File: config.mk
export PLATFORM = ihp-sg13g2
export DESIGN_NAME = fifo_rr_arbiter
export DESIGN_NICKNAME = d
export VERILOG_FILES = /design/src/rtl/fifo_rr_arbiter_pkg.sv /design/src/rtl/fifo_rr_arbiter_rr_select.sv /design/src/rtl/fifo_rr_arbiter.sv
export SDC_FILE = /design/constraint.sdc
export NUM_CORES = 1
export LEC_CHECK = 0
export BUFFER_PORTS_ARGS = -buffer_cell sg13g2_buf_1
export CORE_UTILIZATION = 45
export DETAILED_ROUTE_END_ITERATION = 10
export GPL_TIMING_DRIVEN = 1
export PLACE_DENSITY_LB_ADDON = 0.12
export SYNTH_ARGS = -nofsm -noshare
export SYNTH_HDL_FRONTEND = slang
export SYNTH_HIERARCHICAL = 1
export SYNTH_SLANG_ARGS = --single-unit
File: constraint.sdc
create_clock -name clk -period 1.6 [get_ports clk]
set_input_delay 0.24 -clock clk [delete_from_list [all_inputs] [get_ports clk]]
set_output_delay 0.24 -clock clk [all_outputs]
set_load 0.005 [all_outputs]
File: src/rtl/fifo_rr_arbiter_pkg.sv
// Shared types for the round-robin FIFO arbiter: output-channel state and
// counter width.
package fifo_rr_arbiter_pkg;

    localparam int TX_COUNT_W = 16;

    typedef enum logic [0:0] {
        ST_IDLE = 1'b0,
        ST_HOLD = 1'b1
    } arb_state_e;

endpackage

File: src/rtl/fifo_rr_arbiter_rr_select.sv
// Rotating-priority selector: a double-width masked priority encoder that
// returns the first requester after `last`, wrapping modulo N.
module rr_select #(
    parameter int N      = 4,
    parameter int N_LOG2 = 2
) (
    input  logic [N-1:0]      req,
    input  logic [N_LOG2-1:0] last,
    output logic [N-1:0]      grant,
    output logic [N_LOG2-1:0] grant_idx,
    output logic              any_req
);

    logic [N-1:0]   masked_s;
    logic [2*N-1:0] dbl_s;
    logic           found_s;

    // Upper half is the raw request vector, lower half keeps only indices above last.
    always_comb begin
        masked_s = '0;
        for (int i = 0; i < N; i++) begin
            masked_s[i] = req[i] & (i > int'(last));
        end
        dbl_s   = {req, masked_s};
        any_req = |req;
    end

    // Lowest set bit of the doubled vector, folded back into 0..N-1.
    always_comb begin
        grant     = '0;
        grant_idx = '0;
        found_s   = 1'b0;
        for (int i = 0; i < 2 * N; i++) begin
            if (!found_s && dbl_s[i]) begin
                found_s          = 1'b1;
                grant_idx        = N_LOG2'(i % N);
                grant[i % N]     = 1'b1;
            end else begin
                found_s = found_s;
            end
        end
    end

endmodule

File: src/rtl/fifo_rr_arbiter.sv
// Round-robin arbiter popping N input FIFOs onto one registered
// valid/ready output channel, sustaining one item per cycle.
import fifo_rr_arbiter_pkg::*;

module fifo_rr_arbiter #(
    parameter int ID               = -1,
    parameter int SIZE             = 8,
    parameter int N                = 4,
    parameter int N_LOG2           = 2,
    parameter int DESTINATION_BITS = 4
) (
    input  logic                  clk,
    input  logic                  reset,
    input  logic [N-1:0]          fifo_empty,
    input  logic [N*SIZE-1:0]     fifo_item,
    output logic [N-1:0]          fifo_read,
    output logic                  out_valid,
    input  logic                  out_ready,
    output logic [SIZE-1:0]       out_item,
    output logic [N_LOG2-1:0]     out_src,
    output logic [TX_COUNT_W-1:0] tx_count
);

    if (N < 2 || (2 ** N_LOG2) < N || DESTINATION_BITS > SIZE || ID < -1) begin : g_bad_params
        $error("fifo_rr_arbiter: invalid parameter set");
    end

    arb_state_e        state_r;
    arb_state_e        state_next_s;
    logic [N_LOG2-1:0] last_r;
    logic [N-1:0]      req_s;
    logic [N-1:0]      grant_s;
    logic [N_LOG2-1:0] sel_s;
    logic              any_s;
    logic              load_s;

    assign req_s = ~fifo_empty;

    rr_select #(
        .N      (N),
        .N_LOG2 (N_LOG2)
    ) u_rr_select (
        .req       (req_s),
        .last      (last_r),
        .grant     (grant_s),
        .grant_idx (sel_s),
        .any_req   (any_s)
    );

    // Load decision, pop strobe and next state; nothing pops while reset is high.
    always_comb begin
        load_s       = 1'b0;
        state_next_s = state_r;
        fifo_read    = '0;
        if (reset) begin
            state_next_s = ST_IDLE;
        end else begin
            case (state_r)
                ST_IDLE: load_s = any_s;
                ST_HOLD: load_s = out_ready & any_s;
                default: load_s = 1'b0;
            endcase
            if (load_s) begin
                fifo_read    = grant_s;
                state_next_s = ST_HOLD;
            end else if (state_r == ST_HOLD && out_ready) begin
                state_next_s = ST_IDLE;
            end else begin
                state_next_s = state_r;
            end
        end
    end

    // State, output channel registers and rotation pointer.
    always_ff @(posedge clk) begin
        if (reset) begin
            state_r   <= ST_IDLE;
            out_valid <= 1'b0;
            out_item  <= '0;
            out_src   <= '0;
            last_r    <= N_LOG2'(N - 1);
        end else begin
            state_r <= state_next_s;
            if (load_s) begin
                out_item  <= fifo_item[int'(sel_s) * SIZE +: SIZE];
                out_src   <= sel_s;
                last_r    <= sel_s;
                out_valid <= 1'b1;
            end else if (state_r == ST_HOLD && out_ready) begin
                out_valid <= 1'b0;
            end else begin
                out_valid <= out_valid;
            end
        end
    end

    // Completed-handshake counter, wrapping naturally at its width.
    always_ff @(posedge clk) begin
        if (reset) begin
            tx_count <= '0;
        end else if (out_valid && out_ready) begin
            tx_count <= tx_count + 16'd1;
        end else begin
            tx_count <= tx_count;
        end
    end

endmodule

==> results of run 1 <==
[per-stage QoR]
| stage | cell area [um2] | power, mW | instances | worst slack (ps) |
|---|---|---|---|---|
| final | 4070 | 1.71 | 301 | 207 |
| after detailed placement | 3930 | 1.33 | 290 | 153 |
| after CTS | 4070 | 1.72 | 301 | 184 |
| after global routing | 4070 | 1.79 | 301 | 63.5 |
| after global placement | 3930 | 1.33 | 290 | 163 |
| after floorplan | 3410 | 1.26 | 216 | 336 |
[registers in the layout, indices dropped and copies added (netlist names)]
register and count:
out_item 8, out_valid 1, state_r 1, last_r 2, out_src 2, tx_count 16
[cell usage in the layout, fill, tap and decap left out, drive strengths merged, types with 8 or more instances in the layout]
master | netlist | layout
buf | 8 | 91
nand2 | 9 | 9
dfrbpq | 30 | 30
a21oi | 11 | 11
tiehi | 1 | 30
inv | 19 | 21
a21o | 12 | 12
nor2 | 18 | 18
mux4 | 8 | 8
o21ai | 11 | 11
and2 | 15 | 15
[worst min path at each step]
stage,start,end,slack (ps),cells after the start
finish,reset,state_r$_SDFFE_PP0P_,230,2
global route,reset,state_r$_SDFFE_PP0P_,240,2
CTS,reset,state_r$_SDFFE_PP0P_,240,2
detailed placement,state_r$_SDFFE_PP0P_,out_valid$_SDFFE_PP0P_,280,1
global placement,state_r$_SDFFE_PP0P_,out_valid$_SDFFE_PP0P_,280,1
floorplan,state_r$_SDFFE_PP0P_,out_valid$_SDFFE_PP0P_,260,1
[power by group]
group | total, mW | internal (mW) | switching [mW]
logic | 0.237 | 0.132 | 0.105
registers | 1.08 | 1.06 | 0.0207
clock network | 0.385 | 0.209 | 0.177
[cell families after synthesis]
logic type	after synthesis	share of synthesized area, %
other cells	1	0.227
flops	30	45.9
compound gates	40	13.4
mux	10	10.7
buf+inv	27	5.84
xor+xnor	11	4.99
simple gates	68	19.0
[routing by layer]
layer / GRT usage [%] / vias up
Metal5: 0 / -
Metal4: 0 / 0
Metal3: 10.1 / 4
Metal2: 17.0 / 690
Metal1: - / 876
[cell type report]
type	count	area, um2
Fill cell	369	2600
Multi-Input combinational cell	129	1540
Sequential cell	30	1470
Timing Repair Buffer	82	599
Tie cell	30	218
Clock buffer	9	131
Inverter	19	103
Clock inverter	2	10.9
==> summary.md, run 1 <==
| Metric | Value |
|---|---|
| Inserted Diodes | `0` |
| First-pass GRT wire length | `10400 um` |
| Post-CTS Resized | `0` |
| Synth area leader | `dfrbpq_1` |
| Die span in x | `119 um` |
| Share of the synthesized area in the top cell type | `45.9%` |
| CTS tree | `done` |
| Cell variety after synth | `31` |
| Yosys reg bits | `30` |
| Metal3 Wirelength | `2680 um` |
| Syn Inst Count | `187` |
| Most frequent CP cell | `buf_1` |
| Crit path DAT | `1150 ps` |
| Power per cell area | `~420 nW/um2` |
| Max-fanout violation count | `0` |
| Reg-to-reg endpoint | `out_item[7]$_SDFFE_PP0P_` |
| Setup TNS | `0 ps` |
| Peak supply drop | `2.76 mV` |
| R2r setup slk | `280 ps` |
| CTS sink cnt | `30` |
| I/O Buffers | `69` |
| Synth top area cells | `dfrbpq_1 (46%), mux4_1 (9.5%), a21o_1 (4.8%), and2_1 (4.2%), nor2_1 (4.1%)` |
| Crit-path cells | `buf_1 > buf_1 > and2_1 > o21ai_1 > a21oi_1 > and2_1 > buf_1` |
| Fin nets | `340` |
| Post-CTS setup buffers | `0` |
| Drt wl/cell | `between 20 and 25 um` |
| Core Rows | `21` |
| Delay-heaviest family, CP | `buffers and inverters` |
| R2R depth | `7` |
| Synthesized area per cell | `between 15 and 20 um2` |
| Max Freq | `718 MHz` |
| LEAKAGE | `177 nW` |
| CTS Root Buffer Type | `buf_4` |
| RSZ-0062 raised after global routing | `false` |
| CP Class | `reg -> out` |
| Register area share after synthesis | `45.9%` |
| H-tree levels | `3` |
| Status | `finished, final reports clean` |
| Final worst-path cycle share | `87.1%` |
| Bufs and invs on worst path | `3` |
| Crit-path max FO | `8` |
| Layout area overhead | `27.1%` |
| WP depth | `7` |
| Worst-margin pin slew | `295 ps` |
| Critical Path RT | `1360 ps` |
| Final hold vios | `0` |
| Largest net degree at the start of global routing | `9` |
| Post-DP HPWL | `5090 um` |
| Top layer used by detailed routing | `Metal4` |
| Most numerous cell in the Yosys netlist | `dfrbpq_1` |
| Slowest stage delay, CP | `roughly 260 ps` |
| Final ANT Viol Nets | `0` |
| CTS max path bufs | `2` |
| Routed vias | `1570` |
| Synthesized area | `3200 um2` |
| # DRC | `0` |
| Final Util | `61.0%` |
| Tap cells | `0` |
| Router iterations before antenna repair | `4` |
| Die H | `119 um` |
| Top_reg_cell synth | `dfrbpq_1` |
| Slew headroom | `88.2%` |
| Wl on Metal2 | `3540 um` |
| Core Footprint | `about 6700 um2` |
| Final setup viols | `0` |
| Clk pin slew, worst setup/hold paths | `40 ps` |
| GPL Wtd Cong | `0.582` |
| CTS buffer count | `9` |
| Fin Hold WS | `232 ps` |
| Hold crit path type | `in -> reg` |
| Routed WL | `6230 um` |
| Initial antenna violation count | `0` |
| Vias in the first global route | `about 1700` |
| Clk Latency, worst-skew pair | `220 ps` |
| 1st-iter DRT viols | `between 50 and 60` |
| Max Slew Vio Count | `0` |
| Total GRT Usage | `6.58%` |
| Routed length on Metal4 | `12 um` |
| Total die area | `14200 um2` |
| Post-CTS Hold Fix Bufs | `0` |
| Grt ovf | `0` |
| Crit. End Element | `output port` |
| Worst Setup Start Kind | `register` |
| Slowest CP cell | `dfrbpq_1` |
| Max capacitance violation total | `0` |
| Initial core utilization | `48.0%` |
| Layout Skew | `~2.2 ps` |
| Vias per cell | `~5.2` |
| I/O pin total | `70` |
| Final min period | `1390 ps` |
| CP Launch Point | `last_r[1]$_SDFFE_PP1P_` |
| Worst setup endpoint | `fifo_read[1]` |
| Layout cell share with drive strength beyond 1 | `4.32%` |
| Number of synthesis warnings | `4` |
| List of most frequent post-synthesis cells | `dfrbpq_1 (30), inv_1 (19), nor2_1 (18)` |
| RR Startpoint | `last_r[1]$_SDFFE_PP1P_` |
(Power assumes the default switching activity.)
==> inputs of run 2 (changes only) <==
--- a/config.mk
+++ b/config.mk
@@ -6,7 +6,9 @@
 export NUM_CORES = 1
 export LEC_CHECK = 0
 export BUFFER_PORTS_ARGS = -buffer_cell sg13g2_buf_1
-export CORE_UTILIZATION = 45
+export CELL_PAD_IN_SITES_DETAIL_PLACEMENT = 1
+export CELL_PAD_IN_SITES_GLOBAL_PLACEMENT = 1
+export CORE_UTILIZATION = 39
 export DETAILED_ROUTE_END_ITERATION = 10
 export GPL_TIMING_DRIVEN = 1
 export PLACE_DENSITY_LB_ADDON = 0.12
==> run 2 against run 1 <==
Compared with the run above: sequential share of layout area down 0.064 points; first-iteration DRC count increased by 17%; clock skew about the same; utilization is 9.1 points lower; critical path depth down 1; non-clock buffer count is the same; largest power group unchanged.
==> summary.md, run 2 (synthesized netlist as in run 1, its figures left out) <==
| Metric | Value |
|---|---|
| I/O Buffers | `69 (unchanged)` |
| Core Rows | `23 (+9.5%)` |
| # DRC | `0 (unchanged)` |
| # placed instances | `290 (unchanged)` |
| Initial core utilization | `40.8% (-7.2 points)` |
| Worst-margin pin slew | `304 ps (+8.99 ps)` |
| Metal3 Wirelength | `2780 um (+3.8%)` |
| Grt ovf | `0 (unchanged)` |
| Top layer used by detailed routing | `Metal4` |
| Final min period | `1320 ps (-72.9 ps)` |
| Bufs and invs on worst path | `2 (-1)` |
| GPL Wtd Cong | `0.561 (-3.5%)` |
| Fin nets | `340 (unchanged)` |
| Tap cells | `0 (unchanged)` |
| Largest net degree at the start of global routing | `9 (unchanged)` |
| Most frequent CP cell | `buf_1` |
| LEAKAGE | `220 nW (+25%)` |
| Max capacitance violation total | `0 (unchanged)` |
| Final Util | `52.0% (-9.1 points)` |
| Crit. End Element | `output port` |
| Max Freq | `758 MHz (+5.5%)` |
| Vias per cell | `5.20 (-0.38%)` |
| Peak supply drop | `1.92 mV (-30%)` |
| Post-DP HPWL | `5590 um (+9.7%)` |
| Slowest stage delay, CP | `250 ps (about the same)` |
| Final ANT Viol Nets | `0 (unchanged)` |
| Status | `finished, final reports clean` |
| First-pass GRT wire length | `11100 um (+7.1%)` |
| 1st-iter DRT viols | `63 (+17%)` |
| Most frequent cells in the layout | `buf_1 (79), dfrbpq_1 (30), tiehi (30), inv_1 (21), nor2_1 (18)` |
| Commonest non-fill, non-tap cell in the layout | `buf_1` |
| Finished Layout Cells | `301 (unchanged)` |
| Power per cell area | `420 nW/um2 (+0.26%)` |
| Routed length on Metal4 | `5 um (-58%)` |
| Routed WL | `6760 um (+8.4%)` |
| Total GRT Usage | `6.44% (-0.14 points)` |
| Die H | `126 um (+5.2%)` |
| Critical Path RT | `1360 ps (about the same)` |
| Layout cell share with drive strength beyond 1 | `4.65% (+0.33 points)` |
| RSZ-0062 raised after global routing | `false` |
| Final worst-path cycle share | `82.5% (-4.6 points)` |
| CTS Root Buffer Type | `buf_4` |
| Die span in x | `126 um (+5.2%)` |
| CP Class | `reg -> out` |
| Layout Skew | `2.56 ps (+0.324 ps)` |
| Drt wl/cell | `22.5 um (+8.4%)` |
| Max Slew Vio Count | `0 (unchanged)` |
| Vias in the first global route | `1727 (+2.2%)` |
| H-tree levels | `3 (unchanged)` |
| Setup TNS | `0 ps (unchanged)` |
| Routed vias | `1564 (-0.38%)` |
| Final setup viols | `0 (unchanged)` |
| Post-CTS Hold Fix Bufs | `0 (unchanged)` |
| Post-CTS setup buffers | `0 (unchanged)` |
| Max-fanout violation count | `0 (unchanged)` |
| Max reg flops | `16 (unchanged)` |
| Hold crit path type | `reg -> reg` |
| I/O pin total | `70 (unchanged)` |
| Crit path DAT | `1080 ps (-70 ps)` |
| Router iterations before antenna repair | `4 (unchanged)` |
| Initial antenna violation count | `0 (unchanged)` |
| Top Registers | `tx_count x16, out_item x8` |
| Reg with most FFs | `tx_count` |
| Clk Latency, worst-skew pair | `220 ps (about the same)` |
| Crit-path cells | `buf_1 > nand2b_1 > a21o_1 > a21oi_1 > and2_1 > buf_1` |
| Slowest CP cell | `dfrbpq_1` |
| Clk pin slew, worst setup/hold paths | `40 ps (about the same)` |
| Layout area overhead | `27.3%` |
| Delay-heaviest family, CP | `flip-flops` |
| CTS tree | `done` |
| Worst Setup Start Kind | `register` |
| CTS max path bufs | `2 (unchanged)` |
| Final hold vios | `0 (unchanged)` |
| Crit-path max FO | `8 (unchanged)` |
| Slew headroom | `87.9% (-0.36 points)` |
| CTS buffer count | `9 (unchanged)` |
| Total die area | `15800 um2 (+11%)` |
| Post-CTS Resized | `0 (unchanged)` |
| Inserted Diodes | `0 (unchanged)` |
| CTS sink cnt | `30 (unchanged)` |
| Wl on Metal2 | `3970 um (+12%)` |
| Core Footprint | `7850 um2 (+18%)` |
-- run 2: changes by cell type in the layout (fill, tap and decap cells not counted) --
cell	change
buf_4	+1
buf_1	-1
-- run 2: final cells by class --
type	instances	area [um2]
fill	564	3770
tie	30	218
inverter	19	103
sequential	30	1470
clock buffer	9	131
timing repair buffer	82	606
clock inverter	2	10.9
multi-input combinational	129	1540
-- run 2: stage by stage --
stage          hold WS, ps  power (mW)  setup slack, ps  area, um2
2_1_floorplan          264        1.26              336       3410
3_3_place_gp           279        1.33              159       3940
3_5_place_dp           285        1.33              140       3940
4_1_cts                293        1.73              254       4080
5_1_grt                305        1.79              154       4080
6_report               292        1.71              280       4080
-- run 2: path summary, 6_finish.rpt --
check / from / end / slack (ps) / depth (start not counted)
setup reg to reg: last_r[1]$_SDFFE_PP1P_ / out_item[3]$_SDFFE_PP0P_ / 310 / 6
hold reg to reg: state_r$_SDFFE_PP0P_ / out_valid$_SDFFE_PP0P_ / 290 / 1
hold / removal: state_r$_SDFFE_PP0P_ / out_valid$_SDFFE_PP0P_ / 290 / 1
setup / recovery: last_r[1]$_SDFFE_PP1P_ / fifo_read[3] / 280 / 6
-- run 2: routing by layer --
layer   up-vias  GRT usage (%)
Metal5        -              0
Metal1      877              -
Metal3        4           9.26
Metal4        0              0
Metal2      683           17.5
-- run 2: worst register-to-register path: stages (launching register included) --
cell and delay [ps]:
dfrbpq_1 280, mux2_1 150, a22oi_1 60, o21ai_1 90, buf_4 220, mux4_1 260, a21o_1 120
-- run 2: report_power, final --
group | switching, mW | internal (mW) | total (mW)
Combinational | 0.105 | 0.133 | 0.238
Clock | 0.184 | 0.209 | 0.393
Sequential | 0.0206 | 1.06 | 1.08
Total | 0.309 | 1.40 | 1.71
==> inputs of run 3 (changes only) <==
--- a/config.mk
+++ b/config.mk
@@ -5,10 +5,11 @@
 export SDC_FILE = /design/constraint.sdc
 export NUM_CORES = 1
 export LEC_CHECK = 0
+export ABC_AREA = 1
 export BUFFER_PORTS_ARGS = -buffer_cell sg13g2_buf_1
 export CELL_PAD_IN_SITES_DETAIL_PLACEMENT = 1
 export CELL_PAD_IN_SITES_GLOBAL_PLACEMENT = 1
-export CORE_UTILIZATION = 39
+export CORE_UTILIZATION = 38
 export DETAILED_ROUTE_END_ITERATION = 10
 export GPL_TIMING_DRIVEN = 1
 export PLACE_DENSITY_LB_ADDON = 0.12
==> constraint.sdc (replaced) <==
create_clock -name clk -period 1.3 [get_ports clk]
set_input_delay 0.195 -clock clk [delete_from_list [all_inputs] [get_ports clk]]
set_output_delay 0.195 -clock clk [all_outputs]
set_load 0.005 [all_outputs]
==> run 3 against run 2 <==
Compared with the run above: the run now ends with setup timing unresolved; via count grew 23%; non-clock buffer count grew 43; critical path depth grew 4; largest power group unchanged; die area is essentially flat; combinational power grew 110%; highest routed layer unchanged; cell area grew 14%; sequential share of layout area shrank 4.1 points; first-iteration DRC count grew 75%.
==> summary.md, run 3 <==
| Metric | Value |
|---|---|
| Layout area overhead | `48.4%` |
| Complex-gate fraction of the synthesized area | `14.5% (+1.2 points)` |
| Post-DP HPWL | `6640 um (+19%)` |
| First-pass GRT wire length | `12700 um (+14%)` |
| List of most frequent post-synthesis cells | `inv_1 (39), dfrbpq_1 (30), o21ai_1 (27)` |
| CTS buffer count | `9 (unchanged)` |
| Most frequent CP cell | `nor3_2` |
| Final Util | `59.0% (+7.0 points)` |
| Hold crit path type | `in -> reg` |
| Register area share after synthesis | `47.1% (+1.2 points)` |
| RR Startpoint | `tx_count[0]$_SDFFE_PP0P_` |
| Reg with most FFs | `tx_count` |
| Die span in x | `126 um (about the same)` |
| Simple-Gate Fraction of Synth Area | `28.7% (+9.8 points)` |
| Worst setup endpoint | `tx_count[11]$_SDFFE_PP0P_` |
| Initial antenna violation count | `0 (unchanged)` |
| CTS max path bufs | `2 (unchanged)` |
| CTS Root Buffer Type | `buf_4` |
| R2r setup slk | `-20 ps (-330 ps)` |
| Synthesized area | `3120 um2 (-2.6%)` |
| Routed WL | `8410 um (+24%)` |
| Max Slew Vio Count | `0 (unchanged)` |
| Crit. End Element | `register` |
| Crit-path cells | `nand2_2 > nor3_2 > nand4_1 > nor3_2 > nand3_1 > buf_1 > buf_2 > nor2_2 > nor2_2 > nor3_2` |
| Xor/xnor share of the synthesized area | `0% (-5.0 points)` |
| GPL Wtd Cong | `0.553 (-1.4%)` |
| Post-CTS Hold Fix Bufs | `0 (unchanged)` |
| Final min period | `1320 ps` |
| Max-fanout violation count | `0 (unchanged)` |
| Worst Setup Start Kind | `register` |
| Vias in the first global route | `2012 (+17%)` |
| Top Registers | `tx_count x16, out_item x8` |
| Final worst-path cycle share | `101%` |
| Number of synthesis warnings | `4 (unchanged)` |
| Top_reg_cell synth | `dfrbpq_1` |
| Drt wl/cell | `21.7 um (-3.2%)` |
| Synthesized area per cell | `13.6 um2 (-20%)` |
| CP Class | `reg -> reg` |
| Synth area leader | `dfrbpq_1` |
| 1st-iter DRT viols | `110 (+75%)` |
| Clk pin slew, worst setup/hold paths | `40 ps (about the same)` |
| Failing checks | `setup timing` |
| Largest net degree at the start of global routing | `9 (unchanged)` |
| Vias per cell | `4.98 (-4.2%)` |
| I/O Buffers | `69 (unchanged)` |
| Design area | `4630 um2 (+14%)` |
| Setup ws final | `-16.0 ps (-296 ps)` |
| Layout cell share with drive strength beyond 1 | `18.6% (+14 points)` |
| Clk Latency, worst-skew pair | `220 ps (about the same)` |
| Most numerous cell in the Yosys netlist | `inv_1` |
| Crit path DAT | `1410 ps (+330 ps)` |
| Cell variety after synth | `27 (-13%)` |
| Slew headroom | `92.3% (+4.4 points)` |
| Routed vias | `1927 (+23%)` |
| Slowest stage delay, CP | `200 ps (-50 ps)` |
| Grt ovf | `0 (unchanged)` |
| Max capacitance violation total | `0 (unchanged)` |
| Main combinational cell family by area after synthesis | `simple AND/OR/NAND/NOR gates` |
| Router iterations before antenna repair | `4 (unchanged)` |
| Status | `complete, but fails checks` |
| Mux contribution to synthesized area | `0% (-11 points)` |
| Inserted Diodes | `0 (unchanged)` |
| LEAKAGE | `180 nW (-18%)` |
| CTS sink cnt | `30 (unchanged)` |
| Core Rows | `23 (unchanged)` |
| Share of the synthesized area in the top cell type | `47.1% (+1.2 points)` |
| Final ANT Viol Nets | `0 (unchanged)` |
| Die H | `126 um (about the same)` |
| Initial core utilization | `39.8% (-1.1 points)` |
| Commonest non-fill, non-tap cell in the layout | `buf_1` |
| Total die area | `15800 um2 (about the same)` |
| Reg-to-reg endpoint | `tx_count[11]$_SDFFE_PP0P_` |
| Final setup viols | `2 (+2)` |
| I/O pin total | `70 (unchanged)` |
| # DRC | `0 (unchanged)` |
| Fin nets | `426 (+25%)` |
| Slowest CP cell | `dfrbpq_2` |
| Peak supply drop | `4.41 mV (+130%)` |
| H-tree levels | `3 (unchanged)` |
| Total GRT Usage | `7.40% (+0.96 points)` |
| Crit-path max FO | `3 (-5)` |
| R2R depth | `10 (+4)` |
| Max reg flops | `16 (unchanged)` |
| Layout Skew | `6.67 ps (+4.11 ps)` |
| Yosys reg bits | `30 (unchanged)` |
| Power per cell area | `510 nW/um2 (+21%)` |
| Critical Path RT | `1400 ps (+40 ps)` |
| Syn Inst Count | `229 (+22%)` |
| Tap cells | `0 (unchanged)` |
| CP Launch Point | `tx_count[0]$_SDFFE_PP0P_` |
| Max Freq | `~760 MHz` |
| Synth top area cells | `dfrbpq_1 (47%), o21ai_1 (7.9%), inv_1 (6.8%), nand2_1 (5.6%), nor2_1 (5.6%)` |
| Worst-margin pin slew | `193 ps (-111 ps)` |
| Core Footprint | `7850 um2 (unchanged)` |
| CTS tree | `done` |
| RSZ-0062 raised after global routing | `true` |
| Dpl cell area | `4140 um2 (+5.3%)` |
| Most frequent cells in the layout | `buf_1 (106), inv_1 (35), tiehi (30), o21ai_1 (27), dfrbpq_1 (25)` |
| Final hold vios | `0 (unchanged)` |
==> run 3: per-stage QoR <==
| stage | instances | setup slack, ps | hold slack (ps) | setup TNS (ps) | total power, mW |
|---|---|---|---|---|---|
| final | 387 | -16.0 | 193 | -29.0 | 2.36 |
| after global routing | 387 | -135 | 177 | -1240 | 2.48 |
| after CTS | 374 | -9.08 | 183 | -12.8 | 2.26 |
| after detailed placement | 362 | -72.8 | 279 | -501 | 1.76 |
| after global placement | 362 | -15.8 | 276 | -15.8 | 1.75 |
| after floorplan | 258 | 13.4 | 276 | 0 | 1.57 |
==> run 3: cells by family (layout without fill, tap and decap cells) <==
family	count (synthesis)	after routing
DFF	30	30
other	1	30
AOI/OAI and AO/OA	47	47
and+or+nand+nor	102	102
buffers and inverters	49	178
==> run 3: layer usage <==
| layer | vias to the layer above | part of all wire [%] | track usage, % | wire [um] |
|---|---|---|---|---|
| Metal5 | - | 0 | 0 | 0 |
| Metal1 | 1053 | - | - | - |
| Metal4 | 0 | 2.3 | 0 | 191 |
| Metal3 | 22 | 40 | 10.0 | 3360 |
| Metal2 | 852 | 58 | 21.0 | 4860 |
==> run 3: worst min-delay path by stage <==
stage	cells after the start	startpoint	slack [ps]	to
global route	3	fifo_item[5]	180	out_item[5]$_SDFFE_PP0P_
floorplan	2	out_item[2]$_SDFFE_PP0P_	280	out_item[2]$_SDFFE_PP0P_
detailed placement	2	out_src[1]$_SDFFE_PP0P_	280	out_src[1]$_SDFFE_PP0P_
CTS	3	fifo_item[5]	180	out_item[5]$_SDFFE_PP0P_
finish	3	fifo_item[5]	190	out_item[5]$_SDFFE_PP0P_
global placement	2	out_src[1]$_SDFFE_PP0P_	280	out_src[1]$_SDFFE_PP0P_
==> run 3: what timing repair did <==
action / 4_1_cts / 5_1_grt
resized for setup: 5 / 44
gates cloned: 0 / 0
endpoints found under the setup margin: 7 / 19
pin swaps: 0 / 14
setup buffers: 1 / 13
==> run 3: report_power, final <==
group / internal, mW / total (mW) / switching, mW
combinational: 0.258 / 0.504 / 0.246
clock: 0.258 / 0.497 / 0.240
sequential: 1.33 / 1.36 / 0.0255
==> run 3: worst max-delay path, delay by kind of cell, from the launching register on <==
| kind | cells | cell delay [ps] |
|---|---|---|
| AND/OR/NAND/NOR | 8 | 810 |
| buffers and inverters | 2 | 180 |
| flip-flops | 1 | 200 |
==> run 3: final cells by class <==
cell class	instances	area, um2
fill	605	3220
sequential	30	1480
multi-input combinational	149	1450
timing repair buffer	125	1090
inverter	42	256
tie	30	218
clock buffer	9	131
clock inverter	2	10.9
